File: src/rtl/div_pkg.sv
// Shared arithmetic-datapath definitions for the divider: FSM state type and
// the default operand widths also used by the shift-add multiplier.
package div_pkg;

    typedef enum logic [1:0] {
        IDLE = 2'd0,
        RUN  = 2'd1,
        DONE = 2'd2
    } div_state_t;

    localparam int DIV_N_DEFAULT = 8;
    localparam int DIV_M_DEFAULT = 8;

endpackage

File: src/rtl/divider_if.sv
// Start/finish handshake bundle for the sequential divider.
// master = requester (drives operands and start), slave = divider.
interface divider_if #(
    parameter int N = 8,
    parameter int M = 8
);
    logic         start;
    logic [N-1:0] a_in;
    logic [M-1:0] b_in;
    logic [N-1:0] quot;
    logic [M-1:0] rem;
    logic         finish;
    logic         div_by_zero;

    modport master (
        output start, a_in, b_in,
        input  quot, rem, finish, div_by_zero
    );

    modport slave (
        input  start, a_in, b_in,
        output quot, rem, finish, div_by_zero
    );
endinterface

File: src/rtl/div_step.sv
// One combinational restoring division step: shift the next dividend bit into
// the partial remainder, trial-subtract the divisor in M+1 bits, keep the
// difference when it does not go negative and emit the quotient bit.
module div_step #(
    parameter int M = 8
) (
    input  logic [M-1:0] i_rem,
    input  logic         i_bit,
    input  logic [M-1:0] i_divisor,
    output logic [M-1:0] o_rem,
    output logic         o_qbit
);
    logic [M:0] w_shift;
    logic [M:0] w_diff;
    logic       w_ge;

    // Trial subtraction; the result always fits in M bits (it is below the
    // divisor), and with a zero divisor the top bit is shifted out on the
    // next step anyway, so only M bits are carried between steps.
    always_comb begin
        w_shift = {i_rem, i_bit};
        w_diff  = w_shift - {1'b0, i_divisor};
        w_ge    = (w_shift >= {1'b0, i_divisor});
        o_qbit  = w_ge;
        o_rem   = w_ge ? M'(w_diff) : M'(w_shift);
    end
endmodule

File: src/rtl/divider.sv
// Sequential restoring shift-subtract divider, one quotient bit per clock.
// The dividend shift register doubles as the quotient register: dividend bits
// leave at the MSB while quotient bits enter at the LSB.
// Optional build macro: DIVIDER_DBZ_EN -- when defined, a zero divisor is
// detected on the load edge and the result is produced without iterating.
module divider
    import div_pkg::*;
#(
    parameter int N = DIV_N_DEFAULT,
    parameter int M = DIV_M_DEFAULT
) (
    input  logic      clk,
    input  logic      reset,
    divider_if.slave  bus
);
    localparam int CNT_W = $clog2(N + 1);

    div_state_t       r_state;
    logic [N-1:0]     r_dvd;
    logic [M-1:0]     r_dvs;
    logic [M-1:0]     r_rem;
    logic [CNT_W-1:0] r_cnt;
    logic             r_finish;
    logic [M-1:0]     w_rem_nxt;
    logic             w_qbit;

    div_step #(.M(M)) u_step (
        .i_rem     (r_rem),
        .i_bit     (r_dvd[N-1]),
        .i_divisor (r_dvs),
        .o_rem     (w_rem_nxt),
        .o_qbit    (w_qbit)
    );

`ifdef DIVIDER_DBZ_EN
    logic         r_dbz;
    logic [M-1:0] w_a_low;

    assign w_a_low = M'(bus.a_in);

    // Control FSM and datapath registers, with zero-divisor fast path on load
    always_ff @(posedge clk) begin
        if (reset) begin
            r_state  <= IDLE;
            r_dvd    <= '0;
            r_dvs    <= '0;
            r_rem    <= '0;
            r_cnt    <= '0;
            r_finish <= 1'b0;
            r_dbz    <= 1'b0;
        end else begin
            case (r_state)
                IDLE, DONE: begin
                    if (bus.start) begin
                        r_finish <= 1'b0;
                        r_dbz    <= 1'b0;
                        r_dvs    <= bus.b_in;
                        r_cnt    <= CNT_W'(N);
                        if (bus.b_in == '0) begin
                            r_dvd    <= '1;
                            r_rem    <= w_a_low;
                            r_finish <= 1'b1;
                            r_dbz    <= 1'b1;
                            r_state  <= DONE;
                        end else begin
                            r_dvd    <= bus.a_in;
                            r_rem    <= '0;
                            r_state  <= RUN;
                        end
                    end
                end
                RUN: begin
                    r_rem <= w_rem_nxt;
                    r_dvd <= N'({r_dvd, w_qbit});
                    r_cnt <= r_cnt - 1'b1;
                    if (r_cnt == CNT_W'(1)) begin
                        r_finish <= 1'b1;
                        r_state  <= DONE;
                    end
                end
                default: r_state <= IDLE;
            endcase
        end
    end

    assign bus.div_by_zero = r_dbz;
`else
    // Control FSM and datapath registers; a zero divisor iterates normally
    always_ff @(posedge clk) begin
        if (reset) begin
            r_state  <= IDLE;
            r_dvd    <= '0;
            r_dvs    <= '0;
            r_rem    <= '0;
            r_cnt    <= '0;
            r_finish <= 1'b0;
        end else begin
            case (r_state)
                IDLE, DONE: begin
                    if (bus.start) begin
                        r_dvd    <= bus.a_in;
                        r_dvs    <= bus.b_in;
                        r_rem    <= '0;
                        r_cnt    <= CNT_W'(N);
                        r_finish <= 1'b0;
                        r_state  <= RUN;
                    end
                end
                RUN: begin
                    r_rem <= w_rem_nxt;
                    r_dvd <= N'({r_dvd, w_qbit});
                    r_cnt <= r_cnt - 1'b1;
                    if (r_cnt == CNT_W'(1)) begin
                        r_finish <= 1'b1;
                        r_state  <= DONE;
                    end
                end
                default: r_state <= IDLE;
            endcase
        end
    end

    assign bus.div_by_zero = 1'b0;
`endif

    assign bus.quot   = r_dvd;
    assign bus.rem    = r_rem;
    assign bus.finish = r_finish;
endmodule

File: src/flat_wrapper.sv
// flat-port wrapper written by rule: the top's interface ports become plain ports
module divider_flat import div_pkg::*;
#(
    parameter int N = DIV_N_DEFAULT,
    parameter int M = DIV_M_DEFAULT
)
  (clk, reset, bus_start, bus_a_in, bus_b_in, bus_quot, bus_rem, bus_finish, bus_div_by_zero);
  divider_if #(.N(N), .M(M)) bus_i ();
  input  logic clk;
  input  logic reset;
  input wire logic [$bits(bus_i.start)-1:0] bus_start;
  input wire logic [$bits(bus_i.a_in)-1:0] bus_a_in;
  input wire logic [$bits(bus_i.b_in)-1:0] bus_b_in;
  output wire logic [$bits(bus_i.quot)-1:0] bus_quot;
  output wire logic [$bits(bus_i.rem)-1:0] bus_rem;
  output wire logic [$bits(bus_i.finish)-1:0] bus_finish;
  output wire logic [$bits(bus_i.div_by_zero)-1:0] bus_div_by_zero;
  assign bus_i.start = bus_start;
  assign bus_i.a_in = bus_a_in;
  assign bus_i.b_in = bus_b_in;
  assign bus_quot = bus_i.quot;
  assign bus_rem = bus_i.rem;
  assign bus_finish = bus_i.finish;
  assign bus_div_by_zero = bus_i.div_by_zero;
  divider #(.N(N), .M(M)) u_core (.clk(clk), .reset(reset), .bus(bus_i));
endmodule
File: config.mk
export PLATFORM = asap7
export DESIGN_NAME = divider_flat
export DESIGN_NICKNAME = d
export VERILOG_FILES = /design/src/rtl/div_pkg.sv /design/src/rtl/divider_if.sv /design/src/rtl/div_step.sv /design/src/rtl/divider.sv /design/src/flat_wrapper.sv
export SDC_FILE = /design/constraint.sdc
export NUM_CORES = 1
export LEC_CHECK = 0
export BUFFER_PORTS_ARGS = -buffer_cell BUFx2_ASAP7_75t_R
export CORE_ASPECT_RATIO = 0.75
export CORE_MARGIN = 0.75
export CORE_UTILIZATION = 56
export CORNER = BC
export CTS_CLUSTER_SIZE = 16
export DETAILED_ROUTE_END_ITERATION = 8
export PLACE_DENSITY_LB_ADDON = 0.08
export RECOVER_POWER = 100
export SLEW_MARGIN = 20
export SYNTH_ARGS = -nofsm -noshare
export SYNTH_HDL_FRONTEND = slang
export SYNTH_SLANG_ARGS = --single-unit
File: constraint.sdc
# times in ps, capacitances in fF
create_clock -name clk -period 265 [get_ports clk]
set_clock_uncertainty 15 [all_clocks]
set_input_delay 13.25 -clock clk [delete_from_list [all_inputs] [get_ports clk]]
set_output_delay 13.25 -clock clk [all_outputs]
set_load 0.5 [all_outputs]
==> results of run 1 <==
## power by group through the flow
| stage | Combinational [mW] | Clock (mW) | Sequential [mW] |
|---|---|---|---|
| final | 0.200 | 0.101 | 0.215 |
| after detailed placement | 0.188 | 0 | 0.222 |
| after global placement | 0.186 | 0 | 0.222 |
| after floorplan | 0.171 | 0 | 0.220 |
| after CTS | 0.198 | 0.101 | 0.215 |
| after global routing | 0.209 | 0.107 | 0.216 |
## path summary, 6_finish.rpt
path                startpoint           endpoint  slack (ps)  cells after the start
max          u_core.bus.rem[2]  u_core.bus.rem[1]          22                      6
min                bus_b_in[3]    u_core.r_dvs[3]           1                      4
max reg2reg  u_core.bus.rem[2]  u_core.bus.rem[1]          22                      6
min reg2reg  u_core.bus.rem[7]  u_core.bus.rem[7]          37                      2
## worst max-delay path: cells and delay by family (launching register included)
family | cells | cell delay, ps
AND/OR/NAND/NOR | 2 | 44
flip-flops | 1 | 64
AO/OA/AOI/OAI | 4 | 119
## state kept, by name, indices dropped and copies added, names as in the netlist
name,flops
u_core.bus.finish,1
u_core.bus.quot,8
u_core.bus.rem,8
u_core.r_cnt,4
u_core.r_dvs,8
u_core.r_state,2
## stage by stage
step                setup WS [ps]  hold WS, ps
global route                16.69       0.4432
global placement            23.51        13.60
CTS                         22.40     0.008146
floorplan                   22.02        9.326
finish                      21.92        1.386
detailed placement          17.36        14.23
## kinds of logic after synthesis
family                   count (synthesis)  synth area share (%)
AO/OA/AOI/OAI                           60                 27.21
XOR/XNOR                                 9                 5.726
adder cells (fa/ha/maj)                  3                 1.814
buffers and inverters                   44                 10.26
flip-flops                              31                 35.15
other                                    1                0.1701
AND/OR/NAND/NOR                         56                 19.67
## area by class of cell
| cell class | instances | area (um^2) | area share (%) |
|---|---|---|---|
| Clock inverter | 2 | 0.1458 | 0.4604 |
| Tie cell | 1 | 0.04374 | 0.1381 |
| Inverter | 30 | 1.429 | 4.512 |
| Sequential cell | 31 | 9.040 | 28.55 |
| Timing Repair Buffer | 73 | 5.351 | 16.90 |
| Tap cell | 42 | 1.225 | 3.867 |
| Multi-Input combinational cell | 128 | 14.00 | 44.20 |
| Clock buffer | 6 | 0.4374 | 1.381 |
## placed cells by master (no fill, tap or decap), types with 5 or more instances in the layout
cell type	n
XNOR2x2	6
BUFx2	77
NAND2x1	19
AO32x1	15
AND3x1	14
AND2x2	5
DFFHQNx1	31
OR3x1	7
OA211x2	15
OA21x2	14
INVx1	27
## routing by layer
metal	track usage [%]	part of all wire [%]
M5	3.211	3.6
M2	20.23	38
M3	20.46	48
M7	0	0
M6	0	0
M4	3.607	9.9
==> metrics.cfg, run 1 <==
[outcome]
outcome=finished clean

[sta]
rsz0062_at_grt=false
relSlewSlack_pct=72.27
slew_violations=0
finalSetupViolCount=0
layout_min_cycle_time_ps=243.1
worst_pin_slew_ps=88.75
finalCritPeriodShare_pct=91.73
tns_ps=0
hold_violations=0
fmax_ghz=4.114

[logic_synthesis]
synth_cells=204
synth.area.top_cells=DFFHQNx1, AO32x1, OA211x2, NAND2x1, OA21x2
synth_commonest_cells=DFFHQNx1, INVx1, NAND2x1
synth_ff_type=DFFHQNx1
async_flop_share_pct=0
synth_most_common_cell=DFFHQNx1
synth_top_area_cell=DFFHQNx1
synth.cell_area_um2=25.72
synth_cell_types=34
synth_top_area_share_pct=35.15
ys_seq_area_share_pct=35.15
synth.avg_cell_area_um2=0.1261
synth_warnings=1
syn_nets=224
ys_seq_elements=31

[detailed_routing]
vias_per_cell=6.700
routed_wl_um=523
drc=0
drt_iter0_markers=26
drtPass1Iterations=4
m3_length_um=252
vias=2097
wl_m4_um=52
avgRoutedWirePerCell_um=1.671
ant_nets=0
m2_length_um=199

[cts]
cts_tree=built
cts_resized=0
holdBufCountCts=30
cts_setup_buffers=0
cts_sinks=31
cts-root-buf=BUFx2
insertion_delay_ps=39
path_clk_slew_ps=26
cts_buffer_depth=2
htreeDepth=2
cts_buffers=5

[finish]
area_delta_synth_final_pct=23.13
drive_above_1_share_pct=50.55
diodes=0
final_cells=313
finalNetCount=290
fillers=235
post-route-util_pct=71.83
final_cell_area_um2=31.67

[global_routing]
overflow=0
grtUsageTotal_pct=9.734
grt_pass1_vias=1950
grt_max_degree=31
grt_pass1_wl_um=835

[floorplanning]
ios=37
core_region_area_um2=44.09
floorplan.initialDensity_pct=58.33
die_h_um=7.369
core.rowCount=21
die_x_um=9.325
die_area_um2=68.72

[run]
max-cap-violations=0

[critical_path]
worstSetupPathType=reg2reg
critical_path.startpoint_type=register
cp_cell_sequence=OA21x2, OR3x1, OA211x2, AO21x2, OR2x2, AO32x1
slowest_stage=DFFHQNx1
slowest_delay_ps=64
cp.arrival_ps=266
worst_setup_path_end_kind=register
worst_ep_required_time_ps=287
crit_fanout=15

[pwr]
p_int_uw=340.7
switching_share_pct=33.95
p_comb_share_pct=38.8
share_seq_of_total_power_pct=41.7
p_clk_share_pct=19.6
switchingPower_uw=175.1
cellPowerDensity_nw_per_um2=16290
p_leak_nw=20.02
ir_drop_mv=4.813
power.total_uw=515.8

[hold_path]
min_path_type=in2reg

[placed_design]
place.gp.congestion=0.5417
place_area_um2=28.74
numPortBuffers=35
dp_cells=271
dp_hpwl_um=360.1

Note: power is estimated with default switching activity, not from simulation.
==> run 2: changes to the inputs <==
- CELL_PAD_IN_SITES_DETAIL_PLACEMENT: unset -> 1
- CELL_PAD_IN_SITES_GLOBAL_PLACEMENT: unset -> 1
- CORE_UTILIZATION: 56 -> 43
==> metrics.cfg, run 2 (synthesized netlist as in run 1, its figures left out) <==
[outcome]
outcome=finished clean

[finish]
fillers=446  ; +90%
finalNetCount=290  ; unchanged
area_delta_synth_final_pct=24.38
diodes=0  ; unchanged
drive_above_1_share_pct=50.37  ; -0.18 points
post-route-util_pct=55.40  ; -16 points
final_common_cell=BUFx2
final_cell_mix=BUFx2, DFFHQNx1, INVx1

[sta]
worst_slack_ps=21.16  ; -0.7582 ps
tns_ps=0  ; unchanged
relSlewSlack_pct=76.23  ; +4.0 points
fmax_ghz=4.101  ; -0.31%
layout_min_cycle_time_ps=243.8  ; +0.7582 ps
worst_pin_slew_ps=76.07  ; -12.69 ps
finalSetupViolCount=0  ; unchanged
hold_violations=0  ; unchanged
rsz0062_at_grt=false
slew_violations=0  ; unchanged
finalCritPeriodShare_pct=92.01  ; +0.29 points

[detailed_routing]
vias_per_cell=6.553  ; -2.2%
drc=0  ; unchanged
vias=2084  ; -0.62%
drt_iter0_markers=54  ; +110%
drtPass1Iterations=2  ; -2
avgRoutedWirePerCell_um=1.830  ; +9.5%
routed_wl_um=582  ; +11%
ant_nets=0  ; unchanged

[critical_path]
cp_cell_sequence=AND2x2, FAx1, MAJx2, MAJx2, OA211x2, OA21x2, OR3x1, AO32x1
cp.arrival_ps=266  ; about the same
worst_setup_path_end_kind=register
slowest_delay_ps=51  ; -12 ps
slowest_stage=DFFHQNx1
critical_path.startpoint_type=register
worstSetupPathType=reg2reg
timing.critical_path.mode_cell=MAJx2
crit_fanout=5  ; -10
worst_ep_required_time_ps=287  ; about the same

[pwr]
p_comb_share_pct=37.4  ; -1.4 points
p_int_uw=366.5  ; +7.6%
switching_share_pct=32.16  ; -1.8 points
ir_drop_mv=2.799  ; -42%
p_clk_share_pct=22.8  ; +3.2 points
cellPowerDensity_nw_per_um2=16890  ; +3.7%
p_leak_nw=20.25  ; +1.2%
switchingPower_uw=173.8  ; -0.79%
share_seq_of_total_power_pct=39.8  ; -1.9 points

[hold_path]
min_path_type=in2reg

[placed_design]
numPortBuffers=35  ; unchanged
post-place-ws_ps=18.97  ; +1.604 ps
dp_hpwl_um=419.6  ; +17%
place.gp.congestion=0.5477  ; +1.1%

[cts]
cts_sinks=31  ; unchanged
htreeDepth=2  ; unchanged
insertion_delay_ps=39  ; about the same
cts-root-buf=BUFx2
cts_buffers=5  ; unchanged
path_clk_slew_ps=24  ; -2 ps
cts_buffer_depth=2  ; unchanged
cts_setup_buffers=0  ; unchanged
cts_tree=built

[global_routing]
grt_pass1_wl_um=949  ; +14%
overflow=0  ; unchanged
grtUsageTotal_pct=8.708  ; -1.0 points
grt_max_degree=16  ; -48%
grt_pass1_vias=2123  ; +8.9%

[floorplanning]
die_area_um2=85.51  ; +24%
ios=37  ; unchanged
die_x_um=10.43  ; +12%
floorplan.initialDensity_pct=44.55  ; -14 points
core.rowCount=24  ; +14%
core_region_area_um2=57.74  ; +31%
die_h_um=8.198  ; +11%

[run]
max-cap-violations=0  ; unchanged

-- run 2: changes by cell type in the layout (fill, tap and decap cells not counted) --
cell / delta
INVx3: -2
BUFx4f: +1
BUFx12: +1
BUFx2: -2
BUFx3: +1
-- run 2: area by class of cell --
| cell class | instances | area (um^2) | area share, % |
|---|---|---|---|
| clock buffers | 7 | 0.7144 | 2.233 |
| multi-input cells | 128 | 14.00 | 43.76 |
| inverters | 30 | 1.429 | 4.467 |
| well taps | 48 | 1.400 | 4.376 |
| flip-flops and latches | 31 | 9.040 | 28.26 |
| tie cells | 1 | 0.04374 | 0.1367 |
| repair buffers | 73 | 5.365 | 16.77 |
-- run 2: power groups by stage --
| stage | clock [mW] | sequential (mW) | combinational, mW |
|---|---|---|---|
| 2_1_floorplan | 0 | 0.220 | 0.171 |
| 3_3_place_gp | 0 | 0.222 | 0.188 |
| 3_5_place_dp | 0 | 0.222 | 0.192 |
| 4_1_cts | 0.123 | 0.215 | 0.202 |
| 5_1_grt | 0.129 | 0.216 | 0.212 |
| 6_report | 0.123 | 0.215 | 0.202 |
-- run 2: routing by layer --
metal / track usage [%] / routed length [um] / vias up
M7: 0 / 0 / -
M6: 0 / 0 / 0
M5: 3.122 / 16 / 0
M4: 2.619 / 44 / 24
M3: 17.67 / 282 / 110
M2: 18.78 / 239 / 1120
M1: - / - / 830
-- run 2: metrics by stage --
stage               std cells  power [mW]  area (um^2)  hold slack [ps]
floorplan                 204      0.3908        25.72            9.326
global placement          279      0.4104        29.03            13.81
detailed placement        279      0.4145        29.03            15.06
CTS                       316      0.5408        31.93           0.3068
global route              318      0.5569        31.99           0.2934
finish                    318      0.5403        31.99           0.9686
-- run 2: critical path: cells and delay by family (launching register included) --
family                     cells  cell delay, ps
adders and majority gates      3              66
and+or+nand+nor                2              41
AOI/OAI and AO/OA              3              69
DFF                            1              51
-- run 2: path summary, 6_finish.rpt --
path                            from                  to  slack [ps]  cells past startpoint
setup / recovery  u_core.bus.quot[7]   u_core.bus.rem[6]          21                      8
setup reg to reg  u_core.bus.quot[7]   u_core.bus.rem[6]          21                      8
hold reg to reg      u_core.r_cnt[3]     u_core.r_cnt[3]          36                      1
hold / removal           bus_a_in[2]  u_core.bus.quot[2]           1                      4
-- run 2: repair_timing --
| item | in CTS | in global routing |
|---|---|---|
| endpoints found under the setup margin | 0 | 0 |
| hold endpoints to repair | 20 | 2 |
| hold buffers | 30 | 2 |
| gates resized for setup | 0 | 0 |
==> run 3: changes to the inputs <==
- CORE_UTILIZATION: 43 -> 45
- CTS_BUF_LIST: unset -> BUFx4_ASAP7_75t_R
==> metrics.cfg, run 3 (synthesized netlist as in run 1, its figures left out) <==
[finish]
regArea_um2=9.040  ; unchanged
multi_input_area_um2=14.00  ; unchanged
finalNetCount=301  ; +3.8%
drive_above_1_share_pct=52.48  ; +2.1 points
area_delta_synth_final_pct=27.78
final_cell_mix=BUFx2, DFFHQNx1, INVx1
fillers=453  ; +1.6%
final_common_cell=BUFx2
diodes=0  ; unchanged

[floorplanning]
core.rowCount=24  ; unchanged
floorplan.initialDensity_pct=45.65  ; +1.1 points
ios=37  ; unchanged
core_region_area_um2=56.34  ; -2.4%
die_x_um=10.23  ; -1.9%
die_area_um2=82.31  ; -3.7%
die_h_um=8.047  ; -1.8%

[cts]
path_clk_slew_ps=16  ; -8 ps
cts_sinks=31  ; unchanged
insertion_delay_ps=41  ; +2 ps
cts_setup_buffers=0  ; unchanged
cts_buffers=5  ; unchanged
cts_tree=built
cts_buffer_depth=2  ; unchanged
htreeDepth=2  ; unchanged
cts-root-buf=BUFx4
cts_resized=0  ; unchanged

[detailed_routing]
drc=0  ; unchanged
ant_nets=0  ; unchanged
drt_iter0_markers=68  ; +26%
vias=2094  ; +0.48%
avgRoutedWirePerCell_um=1.730  ; -5.5%
vias_per_cell=6.345  ; -3.2%
drtPass1Iterations=4  ; +2
routed_wl_um=571  ; -1.9%

[critical_path]
critical_path.startpoint_type=register
worst_ep_required_time_ps=290  ; +3 ps
cp_cell_sequence=AND2x2, FAx1, MAJx2, MAJx2, OA211x2, OA21x2, OR3x1, AO32x1
worstSetupPathType=reg2reg
slowest_delay_ps=50  ; about the same
timing.critical_path.mode_cell=MAJx2
path_buf_inv=0  ; unchanged
worstSetupStartpoint=u_core.bus.quot[7]
crit_fanout=5  ; unchanged
cp.arrival_ps=269  ; +3 ps
crit_family=compound AO/OA/AOI/OAI gates
worst_setup_path_end_kind=register
r2r_start=u_core.bus.quot[7]
slowest_stage=DFFHQNx1

[sta]
worst_pin_slew_ps=76.29  ; +0.2236 ps
worst_slack_ps=20.89  ; -0.2753 ps
tns_ps=0  ; unchanged
relSlewSlack_pct=76.16  ; about the same
fmax_ghz=4.096  ; -0.11%
finalSetupViolCount=0  ; unchanged
slew_violations=0  ; unchanged
hold_violations=0  ; unchanged
layout_min_cycle_time_ps=244.1  ; +0.2753 ps
rsz0062_at_grt=false
finalCritPeriodShare_pct=92.12  ; +0.10 points

[pwr]
cellPowerDensity_nw_per_um2=16670  ; -1.3%
ir_drop_mv=3.419  ; +22%
p_leak_nw=20.89  ; +3.2%
power.total_uw=547.9  ; +1.4%

[global_routing]
grt_pass1_wl_um=936  ; -1.4%
grt_max_degree=16  ; unchanged
grtUsageTotal_pct=8.959  ; +0.25 points
overflow=0  ; unchanged
grt_pass1_vias=2109  ; -0.66%

[placed_design]
place.gp.congestion=0.5490  ; +0.24%
dp_hpwl_um=405.8  ; -3.3%
numPortBuffers=35  ; unchanged
post-place-ws_ps=16.99  ; -1.981 ps

[run]
max-cap-violations=0  ; unchanged

[hold_path]
min_from=bus_b_in[6]
min_path_type=in2reg

[outcome]
outcome=finished clean

run 3: layer usage:
metal | track usage [%] | up-vias | wire length, um
M5 | 2.465 | 0 | 13
M6 | 0 | 0 | 0
M4 | 3.007 | 20 | 45
M7 | 0 | - | 0
M1 | - | 851 | -
M2 | 19.95 | 1127 | 224
M3 | 17.91 | 96 | 287
run 3: cell type report:
type / instances / share of cell area [%]
flip-flops and latches: 31 / 27.51
inverters: 30 / 4.348
well taps: 48 / 4.259
repair buffers: 84 / 18.86
tie cells: 1 / 0.1331
clock buffers: 6 / 1.863
clock inverters: 2 / 0.4437
multi-input cells: 128 / 42.59
run 3: metrics by stage:
stage / util [%] / cell area [um^2] / std cells / hold WS, ps
4_1_cts: 58.36 / 32.88 / 329 / 0.01359
2_1_floorplan: - / 25.72 / 204 / 9.326
5_1_grt: 58.33 / 32.86 / 330 / 0.03796
3_3_place_gp: 51.84 / 29.20 / 281 / 14.52
3_5_place_dp: 51.84 / 29.20 / 281 / 15.21
6_report: 58.33 / 32.86 / 330 / 1.016
run 3: repair_timing:
action	4_1_cts	5_1_grt
setup endpoints to repair	0	0
hold buffers	40	1
endpoints found under the hold margin	20	1
run 3: where the power goes:
| group | switching, mW | internal [mW] | leakage, nW |
|---|---|---|---|
| logic | 0.0950 | 0.113 | 15.3 |
| registers | 0.0157 | 0.199 | 5.04 |
| clock network | 0.0680 | 0.0576 | 0.554 |
| total | 0.179 | 0.369 | 20.9 |
run 3: worst reg2reg max path, stage delays in order, from the launching register on:
cell and delay (ps):
DFFHQNx1 50, AND2x2 22, FAx1 19, MAJx2 26
MAJx2 21, OA211x2 31, OA21x2 18, OR3x1 19
AO32x1 21
run 3: worst paths after layout:
check,to,slack [ps],depth (start not counted)
worst max-delay path,u_core.bus.rem[6],21,8
worst min-delay path,u_core.r_dvs[6],1,4
worst max register to register,u_core.bus.rem[6],21,8
worst min register to register,u_core.r_cnt[3],37,1
